## src/rtl/counter_sequencer.sv

```systemverilog
// Start/stop/pause sequencer for a prescaled WIDTH-bit counter with terminal compare,
// supporting one-shot and auto-reload modes; all outputs are registered.
module counter_sequencer #(
  parameter int WIDTH = 4,
  parameter int PRE_W = 8
) (
  input  logic             clk,
  input  logic             rst,
  input  logic             start,
  input  logic             stop,
  input  logic             pause,
  input  logic             auto_reload,
  input  logic [PRE_W-1:0] prescale,
  input  logic [WIDTH-1:0] term,
  output logic [WIDTH-1:0] q,
  output logic             busy,
  output logic             tc,
  output logic             done,
  output logic [1:0]       state
);

  typedef enum logic [1:0] {
    IDLE  = 2'd0,
    RUN   = 2'd1,
    PAUSE = 2'd2,
    DONE  = 2'd3
  } state_t;

  state_t           cur_state, nxt_state;
  logic [WIDTH-1:0] q_nxt;
  logic [WIDTH-1:0] term_shadow;
  logic [PRE_W-1:0] pre_cnt, pre_nxt;
  logic [PRE_W-1:0] pre_shadow;
  logic             reload_shadow;
  logic             tc_nxt;
  logic             load_cfg;
  logic             tick;

  assign tick  = (cur_state == RUN) && (pre_cnt == pre_shadow);
  assign state = cur_state;

  // Priority inside each state: stop > start > pause > tick.
  always_comb begin
    nxt_state = cur_state;
    q_nxt     = q;
    pre_nxt   = pre_cnt;
    tc_nxt    = 1'b0;
    load_cfg  = 1'b0;
    case (cur_state)
      IDLE: begin
        if (start) begin
          nxt_state = RUN;
          q_nxt     = '0;
          pre_nxt   = '0;
          load_cfg  = 1'b1;
        end
      end
      RUN: begin
        if (stop) begin
          nxt_state = IDLE;
          q_nxt     = '0;
          pre_nxt   = '0;
        end else if (pause) begin
          nxt_state = PAUSE;
        end else if (tick) begin
          pre_nxt = '0;
          if (q != term_shadow) begin
            q_nxt = q + 1'b1;
          end else begin
            tc_nxt = 1'b1;
            if (reload_shadow) q_nxt = '0;
            else               nxt_state = DONE;
          end
        end else begin
          pre_nxt = pre_cnt + 1'b1;
        end
      end
      PAUSE: begin
        if (stop) begin
          nxt_state = IDLE;
          q_nxt     = '0;
          pre_nxt   = '0;
        end else if (!pause) begin
          nxt_state = RUN;
        end
      end
      DONE: begin
        if (stop) begin
          nxt_state = IDLE;
          q_nxt     = '0;
          pre_nxt   = '0;
        end else if (start) begin
          nxt_state = RUN;
          q_nxt     = '0;
          pre_nxt   = '0;
          load_cfg  = 1'b1;
        end
      end
      default: begin
        nxt_state = IDLE;
        q_nxt     = '0;
        pre_nxt   = '0;
      end
    endcase
  end

  always_ff @(posedge clk) begin
    if (rst) begin
      cur_state     <= IDLE;
      q             <= '0;
      pre_cnt       <= '0;
      tc            <= 1'b0;
      busy          <= 1'b0;
      done          <= 1'b0;
      term_shadow   <= '0;
      pre_shadow    <= '0;
      reload_shadow <= 1'b0;
    end else begin
      cur_state <= nxt_state;
      q         <= q_nxt;
      pre_cnt   <= pre_nxt;
      tc        <= tc_nxt;
      busy      <= (nxt_state == RUN) || (nxt_state == PAUSE);
      done      <= (nxt_state == DONE);
      if (load_cfg) begin
        term_shadow   <= term;
        pre_shadow    <= prescale;
        reload_shadow <= auto_reload;
      end
    end
  end

endmodule

```

## config.mk

```make
export PLATFORM = ihp-sg13g2
export DESIGN_NAME = counter_sequencer
export DESIGN_NICKNAME = d
export VERILOG_FILES = /design/src/rtl/counter_sequencer.sv
export SDC_FILE = /design/constraint.sdc
export NUM_CORES = 1
export LEC_CHECK = 0
export BUFFER_PORTS_ARGS = -buffer_cell sg13g2_buf_2
export CORE_MARGIN = 20
export CORE_UTILIZATION = 56
export DETAILED_ROUTE_END_ITERATION = 8
export GPL_TIMING_DRIVEN = 0
export PLACE_DENSITY = 0.83
export SETUP_SLACK_MARGIN = 0.02
export SLEW_MARGIN = 20
export SYNTH_ARGS = -nofsm -noshare
export SYNTH_HDL_FRONTEND = slang
export SYNTH_SLANG_ARGS = --single-unit
```

## constraint.sdc

```tcl
create_clock -name clk -period 1.8 [get_ports clk]
set_clock_uncertainty 0.2 [all_clocks]
set_input_delay 0.09 -clock clk [delete_from_list [all_inputs] [get_ports clk]]
set_output_delay 0.09 -clock clk [all_outputs]
set_load 0.02 [all_outputs]
```

==> impl_metrics.tcl, run 1 <==
set metrics [dict create \
    critPathLaunchType "input port" \
    tapCellCount 0 \
    status "finished, final reports clean" \
    swShare_pct 16.90 \
    cp-endpoint "term_shadow[2]" \
    fmax_mhz 591.2 \
    total_power_mw 1.432 \
    yosysSeqAreaShare_pct 49.42 \
    p_leak_nw 87.94 \
    reg2regPathDepth 9 \
    syn_avg_cell_area_um2 15.90 \
    combPwrFrac_pct 10.7 \
    io_pins 27 \
    r2r-start "state[1]" \
    placed_cells 249 \
    die_w_um 112.9 \
    yosysUniqueCellTypes 30 \
    die_area_um2 12740 \
    cp_top_family "buffers and inverters" \
    fin_area_um2 3910 \
    rsz0062_at_grt "true" \
    path_class "in -> reg" \
    pwr_density_cell_nw_per_um2 366.1 \
    period_needed_ns 1.691 \
    regArea_um2 1470 \
    fillCellCount 208 \
    crit_required_ns 1.69 \
    place.gp.congestion 0.5171 \
    drive_gt1_share_pct 15.11 \
    post-cts-setup-buffers 0 \
    cts-root-buf "buf_4" \
    fp-row-count 18 \
    power.switching_mw 0.2420 \
    grt_pass1_wl_mm 9.640 \
    ys_warn_count 1 \
    ir_drop_v 0.004927 \
    track_usage_pct 6.918 \
    h-tree-depth 3 \
    area_delta_synth_final_pct 31.48 \
    worst_slack_ns 0.1086 \
    clk_pin_slew_worst_paths_ns 0.03 \
    crit_slowest_cell "dlygate4sd3_1" \
    cp_cell_sequence "dlygate4sd3_1 -> buf_1 -> buf_1 -> nor2b_1 -> a21oi_1 -> nor2b_1 -> nand2_1 -> dlygate4sd3_1 -> a21oi_1" \
    cts_buffers 9 \
    drt-vias-per-instance 5.410 \
    clock_latency_ns 0.21 \
    path_buf_inv 4 \
    placed_area_um2 3469 \
    cp_max_fo 8 \
    die_y_um 112.9 \
    post-place-ws_ns 0.06054 \
    pwr-share-clk_pct 23.6 \
    first_pass_iters 4 \
    antennaDiodeCount 0 \
    cp.arrival_ns 1.58 \
    finalNonFillerCells 278 \
    drv_fanout 0 \
    multiInputGateArea_um2 1388 \
    p_int_mw 1.190 \
    worst_slew_pin_slew_ns 0.2630 \
    drc 0 \
    max_slew_margin_pct 89.51 \
    grt_overflow_total 0 \
    startpoint "stop" \
    setup_viol 0 \
    grt_start_max_net_pins 9 \
    r2r_slack_ns 0.13 \
    tns_ns 0 \
    antenna_found_initial 0 \
    core_um2 4932 \
    final-hold-violation-count 0 \
    vias 1504 \
    drt_iter0_drc 132 \
    cts_tree "built" \
    synthesis.area_um2 2974 \
    ant_nets 0 \
    cpPeakStageDelay_ns 0.38 \
    max-cap-violations 0 \
    end_kind "register" \
    cts_num_sinks 30 \
    start_util_pct 60.30 \
    routed_wl_mm 5.637 \
    port_buffers 25 \
    finalCritPeriodShare_pct 93.97 \
    power_frac_seq_pct 65.7 \
    wl_per_cell_um 20.28 \
    crit_cells 9 \
    r2r_end "pre_cnt[4]" \
    ys_seq_elements 30 \
    synth_cells 187 \
    grt_pass1_vias 1551 \
    slew_violations 0 \
    cts_buffer_depth 2 \
    dpl.hpwl_mm 3.930 \
    hold_class "reg -> reg" \
    fin_nets 296 \
]
-- what timing repair did --
item                                    4_1_cts  5_1_grt
hold buffers                                 18        0
endpoints found under the setup margin        0        8
hold endpoints to repair                     22        0
gates resized for setup                       0        3
-- state kept, by name (all words and copies together) (netlist names) --
signal and cells:
pre_cnt 8, pre_shadow 8, q 4, term_shadow 4, state 2, busy 1, done 1, reload_shadow 1
tc 1
-- worst min-delay path: stages (launching register included) --
cell	delay (ns)
dfrbpq_1	0.18
nand2_1	0.04
a21oi_1	0.05
-- through the flow --
stage	utilization (%)	hold slack [ns]
after floorplan	-	-0.04856
after global placement	69.17	0.04997
after detailed placement	70.35	0.05043
after CTS	79.18	0.1141
after global routing	79.29	0.1418
final	79.29	0.1156
-- synth_stat cells --
| cell type | instances | area, µm² |
|---|---|---|
| nand2_1 | 33 | 239.5 |
| dfrbpq_1 | 30 | 1470 |
| a21oi_1 | 21 | 190.5 |
| o21ai_1 | 14 | 127.0 |
| xnor2_1 | 12 | 174.2 |
| nor2_1 | 9 | 65.32 |
| a21o_1 | 6 | 76.20 |
| buf_1 | 6 | 43.55 |
| inv_1 | 6 | 32.66 |
| nor3_1 | 6 | 54.43 |
| nand2b_1 | 5 | 45.36 |
| nor2b_1 | 5 | 45.36 |
| and2_1 | 4 | 36.29 |
| nor4_1 | 4 | 43.55 |
| nand3_1 | 3 | 27.22 |
| nand3b_1 | 3 | 38.10 |
| nand4_1 | 3 | 32.66 |
| a22oi_1 | 2 | 21.70 |
| and3_1 | 2 | 25.40 |
| or2_1 | 2 | 18.14 |
| xor2_1 | 2 | 29.03 |
| and4_1 | 1 | 14.52 |
| buf_2 | 1 | 9.072 |
| buf_8 | 1 | 23.59 |
| mux2_1 | 1 | 18.14 |
| nand2b_2 | 1 | 14.52 |
| nor4_2 | 1 | 21.77 |
| or3_1 | 1 | 12.70 |
| or4_2 | 1 | 16.33 |
| tiehi | 1 | 7.258 |
-- layer usage --
metal   global-route usage [%]  wire length (µm)  vias to the layer above
Metal5                       0                 0                        -
Metal2                   19.55              3196                      660
Metal3                   9.483              2265                       31
Metal4                       0               175                        0
Metal1                       -                 -                      813
-- cell type report --
class                      count  area share [%]
sequential                    30           37.59
tie                           30           5.568
multi-input combinational    142           35.50
clock inverter                 2          0.2784
buffer                         8           1.949
timing repair buffer          51           14.94
inverter                       6          0.8353
clock buffer                   9           3.341
-- cell families after synthesis --
kind of cell / count (synthesis) / synth area share (%)
buffers and inverters: 14 / 3.661
AND/OR/NAND/NOR: 84 / 25.26
multiplexers: 1 / 0.6101
flip-flops: 30 / 49.42
AO/OA/AOI/OAI: 43 / 13.97
XOR/XNOR: 14 / 6.834
other: 1 / 0.2441
-- cell usage in the layout, fill, tap and decap left out, drive strengths merged --
| cell | instances |
|---|---|
| inv | 8 |
| tiehi | 30 |
| nand3b | 3 |
| nand4 | 3 |
| a21o | 6 |
| a21oi | 21 |
| dlygate4sd3 | 18 |
| xnor2 | 12 |
| buf | 50 |
| xor2 | 2 |
| nor2b | 5 |
| dfrbpq | 30 |
| or2 | 2 |
| mux2 | 1 |
| and4 | 1 |
| or3 | 1 |
| and3 | 2 |
| nand2 | 33 |
| nor4 | 5 |
| nand3 | 3 |
| or4 | 1 |
| and2 | 4 |
| o21ai | 14 |
| nand2b | 6 |
| nor2 | 9 |
| nor3 | 6 |
| a22oi | 2 |
-- how the worst min path moves through the flow --
stage	start	endpoint	slack, ns	cells after the start
2_1_floorplan	rst	done	-0.05	1
3_3_place_gp	rst	done	0.05	2
3_5_place_dp	rst	done	0.05	2
4_1_cts	pre_shadow[6]	pre_shadow[6]	0.11	2
5_1_grt	term_shadow[3]	term_shadow[3]	0.14	2
6_report	term_shadow[2]	term_shadow[2]	0.12	2
-- power groups by stage --
stage          Combinational [mW]  Clock, mW  Sequential (mW)
5_1_grt                     0.171      0.372            0.942
2_1_floorplan              0.0811          0            0.951
4_1_cts                     0.148      0.345            0.940
3_3_place_gp                0.116          0            0.950
3_5_place_dp                0.123          0            0.950
6_report                    0.154      0.337            0.941
No activity file was read; power rests on OpenSTA's default activity.
==> run 2: changes to the inputs <==
Settings changed: CELL_PAD_IN_SITES_DETAIL_PLACEMENT set to 1, CELL_PAD_IN_SITES_GLOBAL_PLACEMENT set to 1, CORE_UTILIZATION 56 to 46, CTS_BUF_LIST set to sg13g2_buf_4 sg13g2_buf_8, PLACE_DENSITY 0.83 to 0.86.
==> impl_metrics.tcl, run 2 (synthesized netlist as in run 1, its figures left out) <==
set metrics [dict create \
    grt_overflow_total 0 \
    r2r-start "pre_cnt[2]" \
    start_util_pct 49.07 \
    grt_start_max_net_pins 9 \
    core_um2 6060 \
    placed_area_um2 3469 \
    crit_slowest_cell "dfrbpq_1" \
    ant_nets 0 \
    fmax_mhz 586.5 \
    drive_gt1_share_pct 16.55 \
    regArea_um2 1471 \
    track_usage_pct 6.594 \
    layout_commonest_cell "nand2_1" \
    crit_required_ns 1.70 \
    first_pass_iters 4 \
    place.gp.congestion 0.5165 \
    drc 0 \
    hold_class "in -> reg" \
    drv_fanout 0 \
    cts_buffers 9 \
    worst_slack_ns 0.09499 \
    r2r_slack_ns 0.09 \
    final_cell_mix "nand2_1 (33), tiehi (30), buf_2 (29), dfrbpq_1 (29), a21oi_1 (21)" \
    cts_buffer_depth 2 \
    post-place-ws_ns -0.02254 \
    grt_pass1_vias 1615 \
    reg2regPathDepth 9 \
    clk_pin_slew_worst_paths_ns 0.04 \
    startpoint "pre_cnt[2]" \
    die_area_um2 14500 \
    fillCellCount 411 \
    dpl.hpwl_mm 4.467 \
    cp_top_family "simple AND/OR/NAND/NOR gates" \
    routed_wl_mm 6.338 \
    cts-root-buf "buf_4" \
    fp-row-count 20 \
    io_pins 27 \
    status "finished, violations left" \
    die_y_um 120.4 \
    cp-endpoint "pre_cnt[1]" \
    fin_area_um2 3921 \
    cp_cell_sequence "xnor2_1 -> nand4_1 -> nor4_2 -> buf_4 -> or4_2 -> buf_8 -> buf_2 -> o21ai_1 -> a21o_1" \
    cp.arrival_ns 1.60 \
    r2r_end "pre_cnt[1]" \
    total_power_mw 1.436 \
    max_slew_margin_pct 88.85 \
    path_buf_inv 3 \
    end_kind "register" \
    tapCellCount 0 \
    slew_violations 0 \
    multiInputGateArea_um2 1392 \
    fin_nets 296 \
    clock_latency_ns 0.22 \
    crit_cells 9 \
    max-cap-violations 0 \
    p_leak_nw 127.6 \
    area_delta_synth_final_pct 31.85 \
    cts_tree "built" \
    cts_num_sinks 30 \
    drt-vias-per-instance 5.414 \
    die_w_um 120.4 \
    finalCritPeriodShare_pct 94.72 \
    h-tree-depth 3 \
    worst_slew_pin_slew_ns 0.2797 \
    final-hold-violation-count 1 \
    drt_iter0_drc 68 \
    wl_per_cell_um 22.80 \
    vias 1505 \
    period_needed_ns 1.705 \
    cpPeakStageDelay_ns 0.24 \
    path_class "reg -> reg" \
    port_buffers 25 \
    critPathLaunchType "register" \
    pwr_density_cell_nw_per_um2 366.2 \
    antenna_found_initial 0 \
    whs_ns -0.0006832 \
    violations "negative hold slack" \
    rsz0062_at_grt "true" \
    cp_max_fo 8 \
    reg_top3 "pre_cnt (8), pre_shadow (8)" \
    ir_drop_v 0.005150 \
    antennaDiodeCount 0 \
    setup_viol 0 \
    grt_pass1_wl_mm 10.34 \
]
run 2: changes by cell type in the layout (fill, tap and decap cells not counted):
cell / previous run / this run
buf_4: 9 / 10
buf_8: 1 / 2
dfrbpq_1: 30 / 29
dfrbpq_2: 0 / 1
dlygate4sd3_1: 18 / 16
nor2b_1: 5 / 4
nor2b_2: 0 / 1
run 2: final cells by class:
| cell class | count | share of cell area [%] |
|---|---|---|
| tie | 30 | 5.553 |
| inverter | 6 | 0.8329 |
| multi-input combinational | 142 | 35.49 |
| clock inverter | 2 | 0.2776 |
| sequential | 30 | 37.53 |
| buffer | 8 | 1.944 |
| timing repair buffer | 51 | 15.04 |
| clock buffer | 9 | 3.332 |
run 2: timing repair:
action	4_1_cts	5_1_grt
hold endpoints to repair	22	0
gates cloned	0	0
pin swaps	0	1
hold buffers	16	0
setup buffers	0	2
endpoints found under the setup margin	4	13
resized for setup	1	6
run 2: per-layer routing:
metal   global-route usage [%]  vias up  wire length [µm]
Metal5                       0        -                 0
Metal4                       0        0                89
Metal3                   9.568       15              2619
Metal2                   17.87      680              3628
Metal1                       -      810                 -
run 2: power breakdown:
part           switching (mW)  internal [mW]
clock                   0.149          0.185
combinational          0.0850         0.0754
sequential             0.0101          0.931
run 2: worst register-to-register path: cells and delay by family, from the launching register on:
kind	cells	stage delay, ns
compound gates	2	0.20
flops	1	0.24
xor+xnor	1	0.12
buf+inv	3	0.34
simple gates	3	0.49
run 2: stage by stage:
stage | TNS, ns | util, % | hold slack, ns | std cells
floorplan | 0 | - | -0.04856 | 216
global placement | 0 | 56.29 | 0.05168 | 241
detailed placement | -0.03552 | 57.25 | 0.03326 | 249
CTS | 0 | 63.92 | 0.005798 | 276
global route | 0 | 64.70 | 0.005334 | 278
finish | 0 | 64.70 | -0.0006832 | 278
run 2: worst min path at each step:
stage	from	to	slack, ns	depth (start not counted)
3_3_place_gp	rst	done	0.05	2
4_1_cts	start	term_shadow[2]	0.006	4
2_1_floorplan	rst	done	-0.05	1
5_1_grt	start	term_shadow[2]	0.005	4
6_report	start	term_shadow[2]	-0.0007	4
3_5_place_dp	stop	state[1]	0.03	2
==> run 3: changes to the inputs <==
Settings changed: CELL_PAD_IN_SITES_DETAIL_PLACEMENT 1 to not set, CELL_PAD_IN_SITES_GLOBAL_PLACEMENT 1 to not set, CORE_UTILIZATION 46 to 58, PLACE_DENSITY 0.86 to 0.91.
==> impl_metrics.tcl, run 3 (synthesized netlist as in run 1, its figures left out) <==
set metrics [dict create \
    h-tree-depth 3 \
    drt-vias-per-instance 5.448 \
    antenna_found_initial 0 \
    clk_pin_slew_worst_paths_ns 0.04 \
    cts_tree "built" \
    grt_pass1_vias 1522 \
    clock_latency_ns 0.21 \
    die_area_um2 12460 \
    drc 0 \
    fmax_mhz 610.2 \
    final_cell_mix "nand2_1 (33), dfrbpq_1 (30), tiehi (30), buf_2 (29), a21oi_1 (21)" \
    cts_buffer_depth 2 \
    port_buffers 25 \
    period_needed_ns 1.639 \
    setup_viol 0 \
    cts_num_sinks 30 \
    wl_per_cell_um 20.48 \
    grt_pass1_wl_mm 9.187 \
    final-hold-violation-count 0 \
    cts-root-buf "buf_4" \
    cts_buffers 9 \
    tapCellCount 0 \
    slew_violations 0 \
    pwr_density_cell_nw_per_um2 365.1 \
    status "finished, final reports clean" \
    dpl.hpwl_mm 4.052 \
    fp-row-count 18 \
    fin_area_um2 3930 \
    p_leak_nw 84.87 \
    area_delta_synth_final_pct 32.15 \
    first_pass_iters 4 \
    start_util_pct 61.52 \
    finalCritPeriodShare_pct 91.04 \
    die_w_um 111.6 \
    antennaDiodeCount 0 \
    whs_ns 0.02947 \
    grt_overflow_total 0 \
    layout_commonest_cell "nand2_1" \
    tns_ns 0 \
    routed_wl_mm 5.715 \
    total_power_mw 1.435 \
    path_class "in -> reg" \
    cp_max_fo 8 \
    rsz0062_at_grt "false" \
    die_y_um 111.6 \
    place.gp.congestion 0.5035 \
    grt_start_max_net_pins 11 \
    fin_nets 297 \
    drive_gt1_share_pct 15.41 \
    ant_nets 0 \
    worst_slew_pin_slew_ns 0.3087 \
    hold_class "in -> reg" \
    track_usage_pct 6.733 \
    max-cap-violations 0 \
    end_kind "register" \
    cp.arrival_ns 1.53 \
    core_um2 4834 \
    crit_required_ns 1.69 \
    io_pins 27 \
    drt_iter0_drc 74 \
    critPathLaunchType "input port" \
    reg_top3 "pre_cnt (8), pre_shadow (8)" \
    vias 1520 \
    drv_fanout 0 \
    ir_drop_v 0.008977 \
    placed_area_um2 3462 \
    max_slew_margin_pct 87.69 \
]
## run 3: changes by cell type in the layout (fill, tap and decap cells not counted), sizes merged
| cell | before | now |
|---|---|---|
| dlygate4sd3 | 16 | 19 |
| buf | 52 | 50 |
## run 3: area by class of cell
type / count / area, µm²
Sequential cell: 30 / 1470
Buffer: 8 / 76.20
Timing Repair Buffer: 52 / 600.6
Clock inverter: 2 / 10.89
Clock buffer: 9 / 130.6
Multi-Input combinational cell: 142 / 1392
Tie cell: 30 / 217.7
Inverter: 6 / 32.66
Fill cell: 183 / 903.6
## run 3: stage by stage
step,std cells,setup WS (ns),utilization [%]
2_1_floorplan,216,0.3394,-
3_3_place_gp,241,0.2001,70.57
3_5_place_dp,248,0.07360,71.62
4_1_cts,278,0.05118,80.97
5_1_grt,279,0.04622,81.31
6_report,279,0.1613,81.31
## run 3: power by group
| group | internal, mW | total (mW) | switching [mW] |
|---|---|---|---|
| clock network | 0.186 | 0.338 | 0.153 |
| registers | 0.930 | 0.940 | 0.00991 |
| logic | 0.0755 | 0.156 | 0.0808 |
## run 3: timing repair
action | in CTS | in global routing
gates resized for setup | 0 | 4
hold buffers | 19 | 0
setup buffers | 0 | 0
endpoints found under the setup margin | 0 | 9
hold endpoints to repair | 22 | 0
## run 3: metal layers
metal	vias up	wire [µm]	GRT usage [%]
Metal1	816	-	-
Metal2	660	3187	18.76
Metal3	44	2309	9.424
Metal4	0	218	0
Metal5	-	0	0
## run 3: critical path, cell delays in order
cell,delay [ns]
dlygate4sd3_1,0.36
buf_1,0.08
buf_1,0.14
nor2b_1,0.10
a21oi_1,0.13
nor2b_2,0.11
nand2_1,0.07
dlygate4sd3_1,0.38
a21oi_1,0.06
## run 3: worst paths after layout
path	start	endpoint	slack [ns]	cells past startpoint
worst max-delay path	stop	term_shadow[1]	0.16	9
worst min register to register	term_shadow[2]	term_shadow[2]	0.11	2
worst min-delay path	start	state[0]	0.03	3
worst max register to register	pre_cnt[1]	pre_cnt[1]	0.17	9
